## src/rtl/riscv_tag_prop_ex.sv

```systemverilog
// Tag propagation EX stage: computes a one-bit result tag per instruction and emits a tag RF write.
// Latency: result valid one cycle after accept (or one cycle after ex_done for multicycle ops).
// Backpressure: holds result stable while wb_ready_i is low; ex_ready_o is low in HOLD and in OUT without wb_ready_i.
module riscv_tag_prop_ex #(
  parameter int ALU_MODE_WIDTH = 2
) (
  input  logic                      clk,
  input  logic                      rst,
  input  logic                      id_valid_i,
  output logic                      ex_ready_o,
  input  logic [ALU_MODE_WIDTH-1:0] mode_i,
  input  logic                      register_set_i,
  input  logic                      set_tag_i,
  input  logic                      rs1_tag_i,
  input  logic                      rs2_tag_i,
  input  logic                      use_rs2_i,
  input  logic                      rd_tag_old_i,
  input  logic [4:0]                rd_addr_i,
  input  logic                      rd_we_i,
  input  logic                      multicycle_i,
  input  logic                      ex_done_i,
  input  logic                      flush_i,
  input  logic                      wb_ready_i,
  output logic                      res_valid_o,
  output logic                      tag_we_o,
  output logic [4:0]                tag_waddr_o,
  output logic                      tag_wdata_o,
  input  logic                      cnt_clr_i,
  output logic [15:0]               taint_cnt_o
);

  localparam logic [ALU_MODE_WIDTH-1:0] ALU_MODE_OLD   = ALU_MODE_WIDTH'(0);
  localparam logic [ALU_MODE_WIDTH-1:0] ALU_MODE_AND   = ALU_MODE_WIDTH'(1);
  localparam logic [ALU_MODE_WIDTH-1:0] ALU_MODE_OR    = ALU_MODE_WIDTH'(2);
  localparam logic [ALU_MODE_WIDTH-1:0] ALU_MODE_CLEAR = ALU_MODE_WIDTH'(3);

  typedef enum logic [1:0] {
    IDLE = 2'd0,
    HOLD = 2'd1,
    OUT  = 2'd2
  } state_t;

  state_t      state, state_nxt;
  logic        accept;
  logic        complete;
  logic        tag_calc;
  logic        rd_we_q;
  logic [4:0]  rd_addr_q;
  logic        tag_q;

  assign ex_ready_o  = (state == IDLE) | ((state == OUT) & wb_ready_i);
  assign accept      = id_valid_i & ex_ready_o & ~flush_i;
  assign res_valid_o = (state == OUT);
  assign complete    = res_valid_o & wb_ready_i;
  assign tag_waddr_o = rd_addr_q;
  assign tag_wdata_o = tag_q;
  assign tag_we_o    = res_valid_o & rd_we_q & (rd_addr_q != 5'd0);

  // Result tag from the ID-stage operands; an explicit tag-set beats any mode.
  always_comb begin
    tag_calc = rd_tag_old_i;
    if (register_set_i) begin
      tag_calc = set_tag_i;
    end else begin
      case (mode_i)
        ALU_MODE_OLD:   tag_calc = rd_tag_old_i;
        ALU_MODE_AND:   tag_calc = rs1_tag_i & (use_rs2_i ? rs2_tag_i : 1'b1);
        ALU_MODE_OR:    tag_calc = rs1_tag_i | (use_rs2_i ? rs2_tag_i : 1'b0);
        ALU_MODE_CLEAR: tag_calc = 1'b0;
        default:        tag_calc = rd_tag_old_i;
      endcase
    end
  end

  // Next-state logic; flush overrides accept and completion.
  always_comb begin
    state_nxt = state;
    if (flush_i) begin
      state_nxt = IDLE;
    end else begin
      case (state)
        IDLE: if (accept) state_nxt = multicycle_i ? HOLD : OUT;
        HOLD: if (ex_done_i) state_nxt = OUT;
        OUT: begin
          if (wb_ready_i) begin
            if (accept) state_nxt = multicycle_i ? HOLD : OUT;
            else        state_nxt = IDLE;
          end
        end
        default: state_nxt = IDLE;
      endcase
    end
  end

  // State register.
  always_ff @(posedge clk) begin
    if (rst) state <= IDLE;
    else     state <= state_nxt;
  end

  // Capture destination and result tag on accept; held otherwise so outputs stay stable under backpressure.
  always_ff @(posedge clk) begin
    if (rst) begin
      rd_we_q   <= 1'b0;
      rd_addr_q <= 5'd0;
      tag_q     <= 1'b0;
    end else if (accept) begin
      rd_we_q   <= rd_we_i;
      rd_addr_q <= rd_addr_i;
      tag_q     <= tag_calc;
    end
  end

  // Saturating count of tainted writes that actually complete; clear wins over increment.
  always_ff @(posedge clk) begin
    if (rst) begin
      taint_cnt_o <= 16'd0;
    end else if (cnt_clr_i) begin
      taint_cnt_o <= 16'd0;
    end else if (complete & ~flush_i & tag_we_o & tag_wdata_o & (taint_cnt_o != 16'hFFFF)) begin
      taint_cnt_o <= taint_cnt_o + 16'd1;
    end
  end

endmodule

```

## config.mk

```make
export PLATFORM = ihp-sg13g2
export DESIGN_NAME = riscv_tag_prop_ex
export DESIGN_NICKNAME = d
export VERILOG_FILES = /design/src/rtl/riscv_tag_prop_ex.sv
export SDC_FILE = /design/constraint.sdc
export NUM_CORES = 1
export LEC_CHECK = 0
export BUFFER_PORTS_ARGS = -buffer_cell sg13g2_buf_2
export CAP_MARGIN = 25
export CORE_MARGIN = 20
export CORE_UTILIZATION = 57
export CTS_BUF_LIST = sg13g2_buf_8
export CTS_CLUSTER_SIZE = 5
export DETAILED_ROUTE_END_ITERATION = 10
export HOLD_SLACK_MARGIN = 0.12
export PLACE_DENSITY = 0.92
export RECOVER_POWER = 25
export SLEW_MARGIN = 20
export SYNTH_ARGS = -nofsm -noshare
export SYNTH_HDL_FRONTEND = slang
export SYNTH_SLANG_ARGS = --single-unit
```

## constraint.sdc

```tcl
create_clock -name clk -period 2.5 [get_ports clk]
set_input_delay 0.125 -clock clk [delete_from_list [all_inputs] [get_ports clk]]
set_output_delay 0.125 -clock clk [all_outputs]
set_load 0.01 [all_outputs]
```

; After elaboration in Yosys (flattened, before gate mapping)
; Cells that the tools add are included.
[op_classes]
n_addsub = 1
eq_ne = 9
mux = 10
bitwise = 13
reduce_logical = 6
[op_table]
columns = op, n
row1 = $add A16 B1 Y16 const B, 1
row2 = $ne A16 B16 Y1 const B, 1
row3 = $and A1 B1 Y1, 10
row4 = $mux W2, 5
row5 = $eq A2 B2 Y1 const B, 3
row6 = $ne A2 B2 Y1 const B, 3
row7 = $pmux W2 S3, 1
row8 = $reduce_bool A5 Y1, 1
row9 = $eq A2 B1 Y1 const B, 2
row10 = $logic_not A2 Y1, 2
row11 = $pmux W1 S4, 1
row12 = $reduce_or A2 Y1, 2
row13 = $mux W1, 3
row14 = $reduce_and A3 Y1, 1
row15 = $or A1 B1 Y1, 2
row16 = $not A1 Y1, 1
[totals]
reg_bits = 25
input_bits = 22
wordCells = 44

; Longest topological paths before layout
; Gate-level depths: netlist of the first run.
[logic_depth]
depth_word = 8
mapped_depth = 7
ltp_nobuf = 6

; Least setup slack after synthesis of the first run
; OpenSTA, ideal clock, no wires.
[synth_path]
path_kind = reg-to-reg
startpoint = register taint_cnt_o[1]
endpoint = register taint_cnt_o[10]
setup_ns = 0.125
arrival_time_ns = 1.007
path_slack_ns = 1.368
stages_incl_launch_ff = 6
n_path_buf = 0
period_less_slack_ns = 1.132
cell_sequence = dfrbpq_1 > nand4_1 > nor2_1 > nand4_1 > or3_1 > a21oi_1
[synth_between]
elab_chain_cells = 2
elab_cells_between_ends = 3
cone_classes = 1 x add/sub / 1 x eq/ne / 1 x bitwise
[synth_rtl]
columns = item, line_no
row1 = start: declaration, 29  ; output logic [15:0] taint_cnt_o
row2 = start signal: assignment, 121  ; taint_cnt_o <= taint_cnt_o + 16'd1;
row3 = branches (longest 2 deep; another with $add A16 B1 Y16), n/a
; Parallel ways; which one is timed is not known.
; A chain may end at the register's enable or synchronous reset.

; Worst setup path in the final report of the first run
; Ends and elaborated chain as after synthesis.

==> run_results.csv, run 1 <==
group,metric,value,unit
place,placed_cell_area,3120,um2
clocking,path_clk_slew,0.03,ns
sta,max_slew_margin,0.852,
synth,yosys.area.top_type_share,0.482,
floorplanning,ios,47,
finish,num_antenna_cells,0,
sta,tightest_slew,0.372,ns
floorplanning,n_tap_cell,0,
clocking,clock-sinks,25,
finish,finish.net_count,264,
critical_path,cp.arrival,1.39,ns
worst_hold_path,hold_path_class,"in2reg",
worst_hold_path,hold_start,"rd_addr_i[0]",
synth,yosysTopAreaCell,"dfrbpq_1",
sta,fmax,725,MHz
route,vias_per_cell,5.71,
finish,fill_cells,182,
flow_run,max_cap_viol_count,0,
finish,design_area,3240,um2
global_routing,grt_overflow,0,
clocking,cts-resized-gates,0,
floorplanning,die_w,107,um
floorplanning,core,4010,um2
route,ant_nets,0,
clocking,cts_htree_levels,2,
critical_path,rr_startpoint,"taint_cnt_o[1]",
sta,period_share,0.551,
floorplanning,row_count,16,
status,outcome,"completed",
route,wl_per_cell,24.0,um
global_routing,grt_max_degree,9,
finish,drive_gt1_frac,0.173,
synth,synth-seq-cells,25,
critical_path,path_max_fanout,6,
power_and_ir_drop,p_leak,0.0609,uW
place,gp_congestion,0.579,
clocking,cts_hold_buffers,0,
critical_path,critical_path_required,2.52,ns
sta,fin_worst_skew,0.00142,ns
floorplanning,design.die.area,11400,um2
global_routing,grt_use_total,0.0756,
clocking,clk_latency,0.14,ns
global_routing,grt_antenna_before_repair,0,
synth,ys_seq_area_frac,0.482,
clocking,cts_buffers,5,
synth,syn-cell-area,2540,um2
global_routing,grt_pass1_wl,9130,um
place,io_buffer_count,46,
clocking,postCtsSetupBuffers,0,
clocking,clockBufferDepth,2,
global_routing,grt_pass1_vias,1364,
synth,netlist_instances,164,
route,drt-initial-drc-count,139,
power_and_ir_drop,peakVddDrop,3.07,mV
finish,mostFrequentLayoutCells,"buf_2, dfrbpq_1, tiehi, nand2_1, nor2_1",
route,drcViolationCount,0,
power_and_ir_drop,power_density,262,nW/um2
floorplanning,initial_core_util,0.634,
sta,hold_violations,0,
sta,finalSetupViolCount,0,
floorplanning,die_y,107,um
route,firstDrtPassIters,4,
synth,synth.distinct_cells,27,
synth,netlist_top_cells_area,"dfrbpq_1, nand2_1, nor2_1",
sta,drv_fanout,0,
sta,fin_setup_tns,0,ns
route,drt_wl_total,5840,um
clocking,cts_tree,"built",
sta,rsz0062_at_grt,"false",
critical_path,crit_start,"taint_cnt_o[1]",
critical_path,worst_setup_path_end_kind,"register",
critical_path,crit_type,"reg2reg",
finish,final_common_cell,"buf_2",
finish,area_delta_synth_final,27.4,%
synth,ys_warn_count,1,
critical_path,start_kind,"register",
clocking,root_buffer,"buf_8",
sta,period_minus_slack,1.38,ns
sta,drv_slew,0,
synth,syn_area_per_cell,15.5,um2
route,dr_total_vias,1387,
place,hpwlAfterDp,4750,um
-- Yosys cell counts --
master	number
a21oi_1	15
tiehi	1
nand4_1	5
and2_1	4
nor3_2	1
nand2b_1	1
inv_1	9
nor4_2	1
nor2_1	19
o21ai_1	8
nand3b_1	4
or2_2	1
nor2b_1	5
nand3_1	3
buf_1	3
dfrbpq_1	25
xnor2_1	9
or2_1	3
nand2_1	21
nor4_1	9
a22oi_1	1
and4_1	3
buf_4	2
nor3_1	5
a21o_1	1
a221oi_1	2
or3_1	3
-- through the flow --
step	total power [uW]	hold slack (ns)	utilization	setup slack (ns)	cells
2_1_floorplan	579	0.178	-	1.37	188
5_1_grt	868	0.162	0.808	1.01	243
3_5_place_dp	603	0.299	0.779	1.15	235
6_report	847	0.154	0.808	1.12	243
4_1_cts	847	0.148	0.813	1.15	243
3_3_place_gp	600	0.292	0.779	1.28	235
-- cells by family after synthesis --
kind of cell,share of synthesized area
xor gates and xnor gates,0.0515
and+or+nand+nor,0.321
other,0.00286
buffers and inverters,0.0393
AOI/OAI and AO/OA,0.103
DFF,0.482
-- registers in the layout, indices dropped and copies added (netlist names) --
register / cells
tag_wdata_o: 1
rd_we_q: 1
taint_cnt_o: 16
tag_waddr_o: 5
state: 2
-- path summary, 6_finish.rpt --
check,endpoint,slack [ns],cells after the start
hold reg to reg,tag_waddr_o[4],0.32,2
setup / recovery,taint_cnt_o[10],1.12,5
hold / removal,tag_waddr_o[0],0.15,3
setup reg to reg,taint_cnt_o[10],1.12,5
-- power by group --
part           internal, uW  switching [uW]
registers               549            3.16
logic                  19.2            26.2
clock network           151            97.4
-- cell type report --
type                            instances  area [um2]  share of cell area
Inverter                                9        49.0              0.0151
Sequential cell                        25        1220               0.379
Clock inverter                          3        16.3             0.00505
Tie cell                               25         181              0.0561
Clock buffer                            5         118              0.0365
Timing Repair Buffer                   52         439               0.136
Multi-Input combinational cell        124        1210               0.373
-- layer usage --
| metal | track usage | vias up | wire (um) |
|---|---|---|---|
| Metal1 | - | 722 | - |
| Metal2 | 0.213 | 621 | 3360 |
| Metal3 | 0.0967 | 44 | 2190 |
| Metal4 | 0.00871 | 0 | 291 |
| Metal5 | 0 | - | 0 |
-- worst max-delay path, stage by stage, from the launching register on --
cell and delay (ns):
dfrbpq_1 0.24, nand4_1 0.28, nor2_1 0.16, nand4_1 0.30, or3_1 0.20, a21oi_1 0.07
No activity file was read; power rests on OpenSTA's default activity.
==> run 2: changes to the inputs <==
--- a/config.mk
+++ b/config.mk
@@ -8,12 +8,12 @@
 export BUFFER_PORTS_ARGS = -buffer_cell sg13g2_buf_2
 export CAP_MARGIN = 25
 export CORE_MARGIN = 20
-export CORE_UTILIZATION = 57
+export CORE_UTILIZATION = 48
 export CTS_BUF_LIST = sg13g2_buf_8
 export CTS_CLUSTER_SIZE = 5
 export DETAILED_ROUTE_END_ITERATION = 10
 export HOLD_SLACK_MARGIN = 0.12
-export PLACE_DENSITY = 0.92
+export PLACE_DENSITY = 0.83
 export RECOVER_POWER = 25
 export SLEW_MARGIN = 20
 export SYNTH_ARGS = -nofsm -noshare
==> constraint.sdc (replaced) <==
create_clock -name clk -period 1.1 [get_ports clk]
set_input_delay 0.055 -clock clk [delete_from_list [all_inputs] [get_ports clk]]
set_output_delay 0.055 -clock clk [all_outputs]
set_load 0.01 [all_outputs]
==> run 2 against run 1 <==
- die area increased by 12%
- worst hold slack got worse by 0.014 ns
- clock-buffer cell count stayed put
- first-iteration DRC count down 32%
- the run now ends with negative setup slack unresolved
- critical endpoint is now taint_cnt_o[9]
- critical path type unchanged
- largest power group unchanged
==> run_results.csv, run 2 (same netlist as run 1, synthesis figures left out) <==
group,metric,value,unit
critical_path,start_kind,"register",
power_and_ir_drop,seqPwrFrac,0.642,
place,io_buffer_count,46,
power_and_ir_drop,peakVddDrop,9.50,mV
finish,utilization,0.762,
global_routing,grt_max_degree,9,
finish,design_area,3760,um2
critical_path,worst_setup_path_end_kind,"register",
power_and_ir_drop,power.switching,297,uW
finish,largest_register_ffs,16,
clocking,clockBufferDepth,2,
sta,fin_worst_skew,0.00263,ns
finish,regMostFlops,"taint_cnt_o",
status,outcome,"complete, but fails checks",
global_routing,grt_use_total,0.0656,
global_routing,grt.busiest_layer,"Metal2",
flow_run,max_cap_viol_count,0,
floorplanning,design.die.area,12700,um2
power_and_ir_drop,p_sw_frac,0.152,
sta,max_slew_margin,0.905,
route,wl_per_cell,21.1,um
sta,drv_fanout,0,
power_and_ir_drop,p_leak,0.0971,uW
critical_path,path_max_fanout,5,
place,hpwlAfterDp,4450,um
critical_path,rrSetupSlack,-0.05,ns
floorplanning,row_count,18,
global_routing,use_metal4,0,
clocking,root_buffer,"buf_8",
critical_path,critical_path_required,1.12,ns
sta,tightest_slew,0.239,ns
global_routing,grt_antenna_before_repair,0,
finish,drive_gt1_frac,0.261,
global_routing,grt_pass1_vias,1486,
power_and_ir_drop,power_density,520,nW/um2
sta,period_minus_slack,1.15,ns
sta,drv_slew,0,
sta,fmax,866,MHz
power_and_ir_drop,clkPwrFrac,0.291,
sta,whs,0.140,ns
power_and_ir_drop,power,1960,uW
clocking,cts_htree_levels,2,
place,placed_cell_area,3300,um2
critical_path,rr_startpoint,"taint_cnt_o[10]",
route,dr_total_vias,1532,
critical_path,rr_endpoint,"taint_cnt_o[9]",
route,metal3_length,2380,um
worst_hold_path,hold_start,"flush_i",
worst_hold_path,min_path_cells,3,
global_routing,grt_use_metal2,0.175,
sta,finalSetupViolCount,11,
critical_path,cp.arrival,1.17,ns
route,ant_nets,0,
floorplanning,die_y,113,um
finish,num_antenna_cells,0,
critical_path,crit_type,"reg2reg",
floorplanning,initial_core_util,0.515,
sta,hold_violations,0,
route,vias_per_cell,5.34,
route,drt-metal2-wl,3370,um
clocking,cts_tree,"built",
clocking,path_clk_slew,0.03,ns
floorplanning,n_tap_cell,0,
route,drcViolationCount,0,
worst_hold_path,hold_path_class,"in2reg",
finish,finish.net_count,308,
finish,mostFrequentLayoutCells,"buf_2, buf_1, tiehi, nand2_1, dfrbpq_1",
floorplanning,core,4930,um2
status,violations,"negative setup slack",
global_routing,grt_pass1_wl,9030,um
sta,fin_setup_tns,-0.279,ns
floorplanning,die_w,113,um
power_and_ir_drop,pwr-share-comb,0.066,
route,firstDrtPassIters,4,
sta,rsz0062_at_grt,"true",
route,drt-initial-drc-count,95,
floorplanning,ios,47,
clocking,cts_buffers,5,
worst_hold_path,holdPathEnd,"state[0]",
clocking,clock-sinks,25,
sta,period_share,1.05,
finish,final_common_cell,"buf_2",
clocking,clk_latency,0.14,ns
power_and_ir_drop,internal-power,1660,uW
route,drt_wl_total,6050,um
global_routing,grt_overflow,0,
place,gp_congestion,0.552,
route,routed-wl-metal4,299,um
critical_path,worst-r2r-cell-count,8,
sta,fin_ws,-0.0543,ns
global_routing,grt_use_metal3,0.0974,
finish,area_delta_synth_final,48.1,%
run 2: worst max-delay path by stage:
stage                          from               to
finish              taint_cnt_o[10]   taint_cnt_o[9]
global route         taint_cnt_o[8]   taint_cnt_o[9]
CTS                        state[1]   taint_cnt_o[2]
detailed placement   taint_cnt_o[2]  taint_cnt_o[14]
global placement     taint_cnt_o[3]  taint_cnt_o[14]
floorplan            taint_cnt_o[0]  taint_cnt_o[10]
run 2: final cells by class:
type,count,area [um2]
inverter,9,49.0
multi-input combinational,124,1300
fill,214,1170
sequential,25,1230
tie,25,181
clock buffer,5,118
timing repair buffer,96,864
clock inverter,3,16.3
run 2: stage by stage:
| step | cells | setup WS [ns] |
|---|---|---|
| after floorplan | 188 | 0.00365 |
| after global placement | 258 | -0.00897 |
| after detailed placement | 258 | -0.0243 |
| after CTS | 275 | -0.0352 |
| after global routing | 287 | -0.117 |
| final | 287 | -0.0543 |
run 2: power by group through the flow:
stage,Clock (uW),Combinational (uW),Sequential [uW]
5_1_grt,613,144,1260
2_1_floorplan,0,50.0,1270
3_5_place_dp,0,105,1270
6_report,570,129,1260
3_3_place_gp,0,103,1270
4_1_cts,581,122,1260
run 2: critical path: stages (launching register included):
cell and delay, ns:
dfrbpq_1 0.19, nand4_1 0.20, buf_1 0.13, or3_1 0.14
nand4_1 0.06, buf_2 0.10, buf_1 0.08, o21ai_1 0.05
a21oi_1 0.07
run 2: what timing repair did:
action | CTS | global route
gates resized for setup | 3 | 17
hold endpoints to repair | 8 | 0
setup buffers | 1 | 12
pin swaps | 1 | 13
hold buffers | 8 | 0
endpoints found under the setup margin | 9 | 21
run 2: layer usage:
layer,share of wire,vias up
Metal1,-,811
Metal2,0.56,672
Metal3,0.39,49
Metal4,0.049,0
Metal5,0,-
==> run 3: changes to the inputs <==
--- a/config.mk
+++ b/config.mk
@@ -12,8 +12,9 @@
 export CTS_BUF_LIST = sg13g2_buf_8
 export CTS_CLUSTER_SIZE = 5
 export DETAILED_ROUTE_END_ITERATION = 10
+export GPL_TIMING_DRIVEN = 1
 export HOLD_SLACK_MARGIN = 0.12
-export PLACE_DENSITY = 0.83
+export PLACE_DENSITY_LB_ADDON = 0.25
 export RECOVER_POWER = 25
 export SLEW_MARGIN = 20
 export SYNTH_ARGS = -nofsm -noshare
==> run 3 against run 2 <==
- die area did not move
- total power fell by 0.40%
- final area is 2.1% lower
- clock skew decreased by 0.0010 ns
- global-route usage is 0.066 points higher
- sequential power barely moved
- the run still ends with negative setup slack unresolved
- worst hold slack worse by 0.013 ns
- combinational power hardly changed
- first-iteration DRC count down 23%
==> run_results.csv, run 3 (same netlist as run 1, synthesis figures left out) <==
group,metric,value,unit
place,placed_cell_area,3290,um2
sta,hold_violations,0,
finish,stdcell_count,279,
power_and_ir_drop,pwr-share-comb,0.065,
sta,drv_slew,0,
floorplanning,core,4930,um2
critical_path,crit_family,"simple AND/OR/NAND/NOR gates",
clocking,cts_tree,"built",
route,vias_per_cell,5.23,
critical_path,cp.arrival,1.15,ns
floorplanning,design.die.area,12700,um2
finish,utilization,0.746,
finish,area_delta_synth_final,45.0,%
global_routing,grt_pass1_wl,9080,um
worst_hold_path,hold_path_class,"in2reg",
route,metal3_length,2330,um
floorplanning,die_w,113,um
place,dpl.cell_count,257,
finish,drive_gt1_frac,0.240,
global_routing,grt_pass1_vias,1411,
finish,mostFrequentLayoutCells,"buf_2, buf_1, tiehi, nand2_1",
critical_path,cp_common_cell,"nor3_1",
route,wl_per_cell,21.1,um
finish,final_common_cell,"buf_2",
sta,period_minus_slack,1.13,ns
finish,design_area,3680,um2
sta,tightest_slew,0.175,ns
global_routing,grt_overflow,0,
floorplanning,initial_core_util,0.515,
critical_path,start_kind,"register",
critical_path,worst_setup_path_end_kind,"register",
route,drcViolationCount,0,
status,outcome,"complete, but fails checks",
sta,period_share,1.02,
place,io_buffer_count,46,
floorplanning,ios,47,
critical_path,worst-r2r-cell-count,6,
place,pre_cts_slack,-0.0163,ns
power_and_ir_drop,clkPwrFrac,0.290,
clocking,cts_htree_levels,2,
place,hpwlAfterDp,4310,um
power_and_ir_drop,p_leak,0.0979,uW
sta,fmax,887,MHz
power_and_ir_drop,power.switching,292,uW
finish,regMostFlops,"taint_cnt_o",
global_routing,grt_max_degree,9,
route,firstDrtPassIters,4,
critical_path,cp_slowest_stage_delay,0.19,ns
floorplanning,n_tap_cell,0,
sta,finalSetupViolCount,3,
sta,drv_fanout,0,
route,dr_total_vias,1459,
critical_path,crit_path_cell_trace,"nand4_1 -> buf_1 -> or2_2 -> nor3_1 -> and4_1 -> nor3_1",
clocking,clk_latency,0.14,ns
route,routed-wl-metal4,202,um
sta,fin_worst_skew,0.00158,ns
critical_path,crit_type,"reg2reg",
sta,max_slew_margin,0.930,
clocking,cts_buffers,5,
place,gp_congestion,0.562,
route,drt-metal2-wl,3350,um
clocking,root_buffer,"buf_8",
power_and_ir_drop,peakVddDrop,7.28,mV
sta,fin_ws,-0.0268,ns
critical_path,crit_slowest_cell,"dfrbpq_2",
route,drt_wl_total,5880,um
clocking,path_clk_slew,0.03,ns
power_and_ir_drop,p_sw_frac,0.150,
global_routing,grt_use_total,0.0663,
power_and_ir_drop,seqPwrFrac,0.646,
power_and_ir_drop,power_density,529,nW/um2
finish,num_antenna_cells,0,
floorplanning,row_count,18,
finish,largest_register_ffs,16,
clocking,clock-sinks,25,
flow_run,max_cap_viol_count,0,
status,violations,"negative setup slack",
critical_path,path_depth,6,
critical_path,path_max_fanout,3,
worst_hold_path,min_path_cells,3,
critical_path,critical_path_required,1.12,ns
floorplanning,die_y,113,um
sta,rsz0062_at_grt,"true",
critical_path,critPathBufInv,1,
power_and_ir_drop,power,1950,uW
route,drt-initial-drc-count,73,
global_routing,grt_antenna_before_repair,0,
route,ant_nets,0,
finish,finish.net_count,300,
power_and_ir_drop,internal-power,1660,uW
clocking,clockBufferDepth,2,
-- run 3: cell count changes in the layout (fill, tap and decap cells not counted), moves of 3 or more --
cell / before / now
a21oi_2: 3 / 0
buf_1: 39 / 36
buf_2: 48 / 43
a21oi_1: 12 / 15
-- run 3: path summary, 6_finish.rpt --
check | startpoint | to | slack, ns
setup / recovery | taint_cnt_o[1] | taint_cnt_o[13] | -0.03
hold / removal | flush_i | state[1] | 0.13
setup reg to reg | taint_cnt_o[1] | taint_cnt_o[13] | -0.03
hold reg to reg | tag_waddr_o[2] | tag_waddr_o[2] | 0.32
-- run 3: cell type report --
| type | instances | area [um2] |
|---|---|---|
| Inverter | 9 | 50.8 |
| Timing Repair Buffer | 88 | 806 |
| Clock buffer | 5 | 118 |
| Sequential cell | 25 | 1240 |
| Multi-Input combinational cell | 124 | 1270 |
| Clock inverter | 3 | 16.3 |
| Tie cell | 25 | 181 |
| Fill cell | 237 | 1250 |
-- run 3: tightest hold or removal path, delay by kind of cell --
kind,cells,cell delay (ns)
buffers and inverters,1,0.06
AND/OR/NAND/NOR,1,0.08
AO/OA/AOI/OAI,1,0.04
-- run 3: timing repair --
action                                 4_1_cts  5_1_grt
setup endpoints to repair                    7       19
gates resized for setup                      5       12
endpoints found under the hold margin        8        0
pin swaps                                    3       15
hold buffers                                 8        0
setup buffers                                2        4
-- run 3: per-stage QoR --
stage	TNS [ns]	hold slack, ns
final	-0.0432	0.127
after global routing	-1.04	0.151
after CTS	0	0.120
after detailed placement	-0.0402	0.234
after global placement	0	0.227
after floorplan	0	0.108
-- run 3: power groups by stage --
stage | combinational (uW) | sequential [uW] | clock, uW
5_1_grt | 140 | 1260 | 610
3_3_place_gp | 102 | 1270 | 0
6_report | 126 | 1260 | 564
4_1_cts | 121 | 1260 | 579
3_5_place_dp | 104 | 1270 | 0
2_1_floorplan | 50.0 | 1270 | 0
-- run 3: metal layers --
metal | share of wire | vias up | track usage
Metal5 | 0 | - | 0
Metal4 | 0.034 | 0 | 0.00308
Metal3 | 0.40 | 46 | 0.0899
Metal2 | 0.57 | 619 | 0.185
Metal1 | - | 794 | -
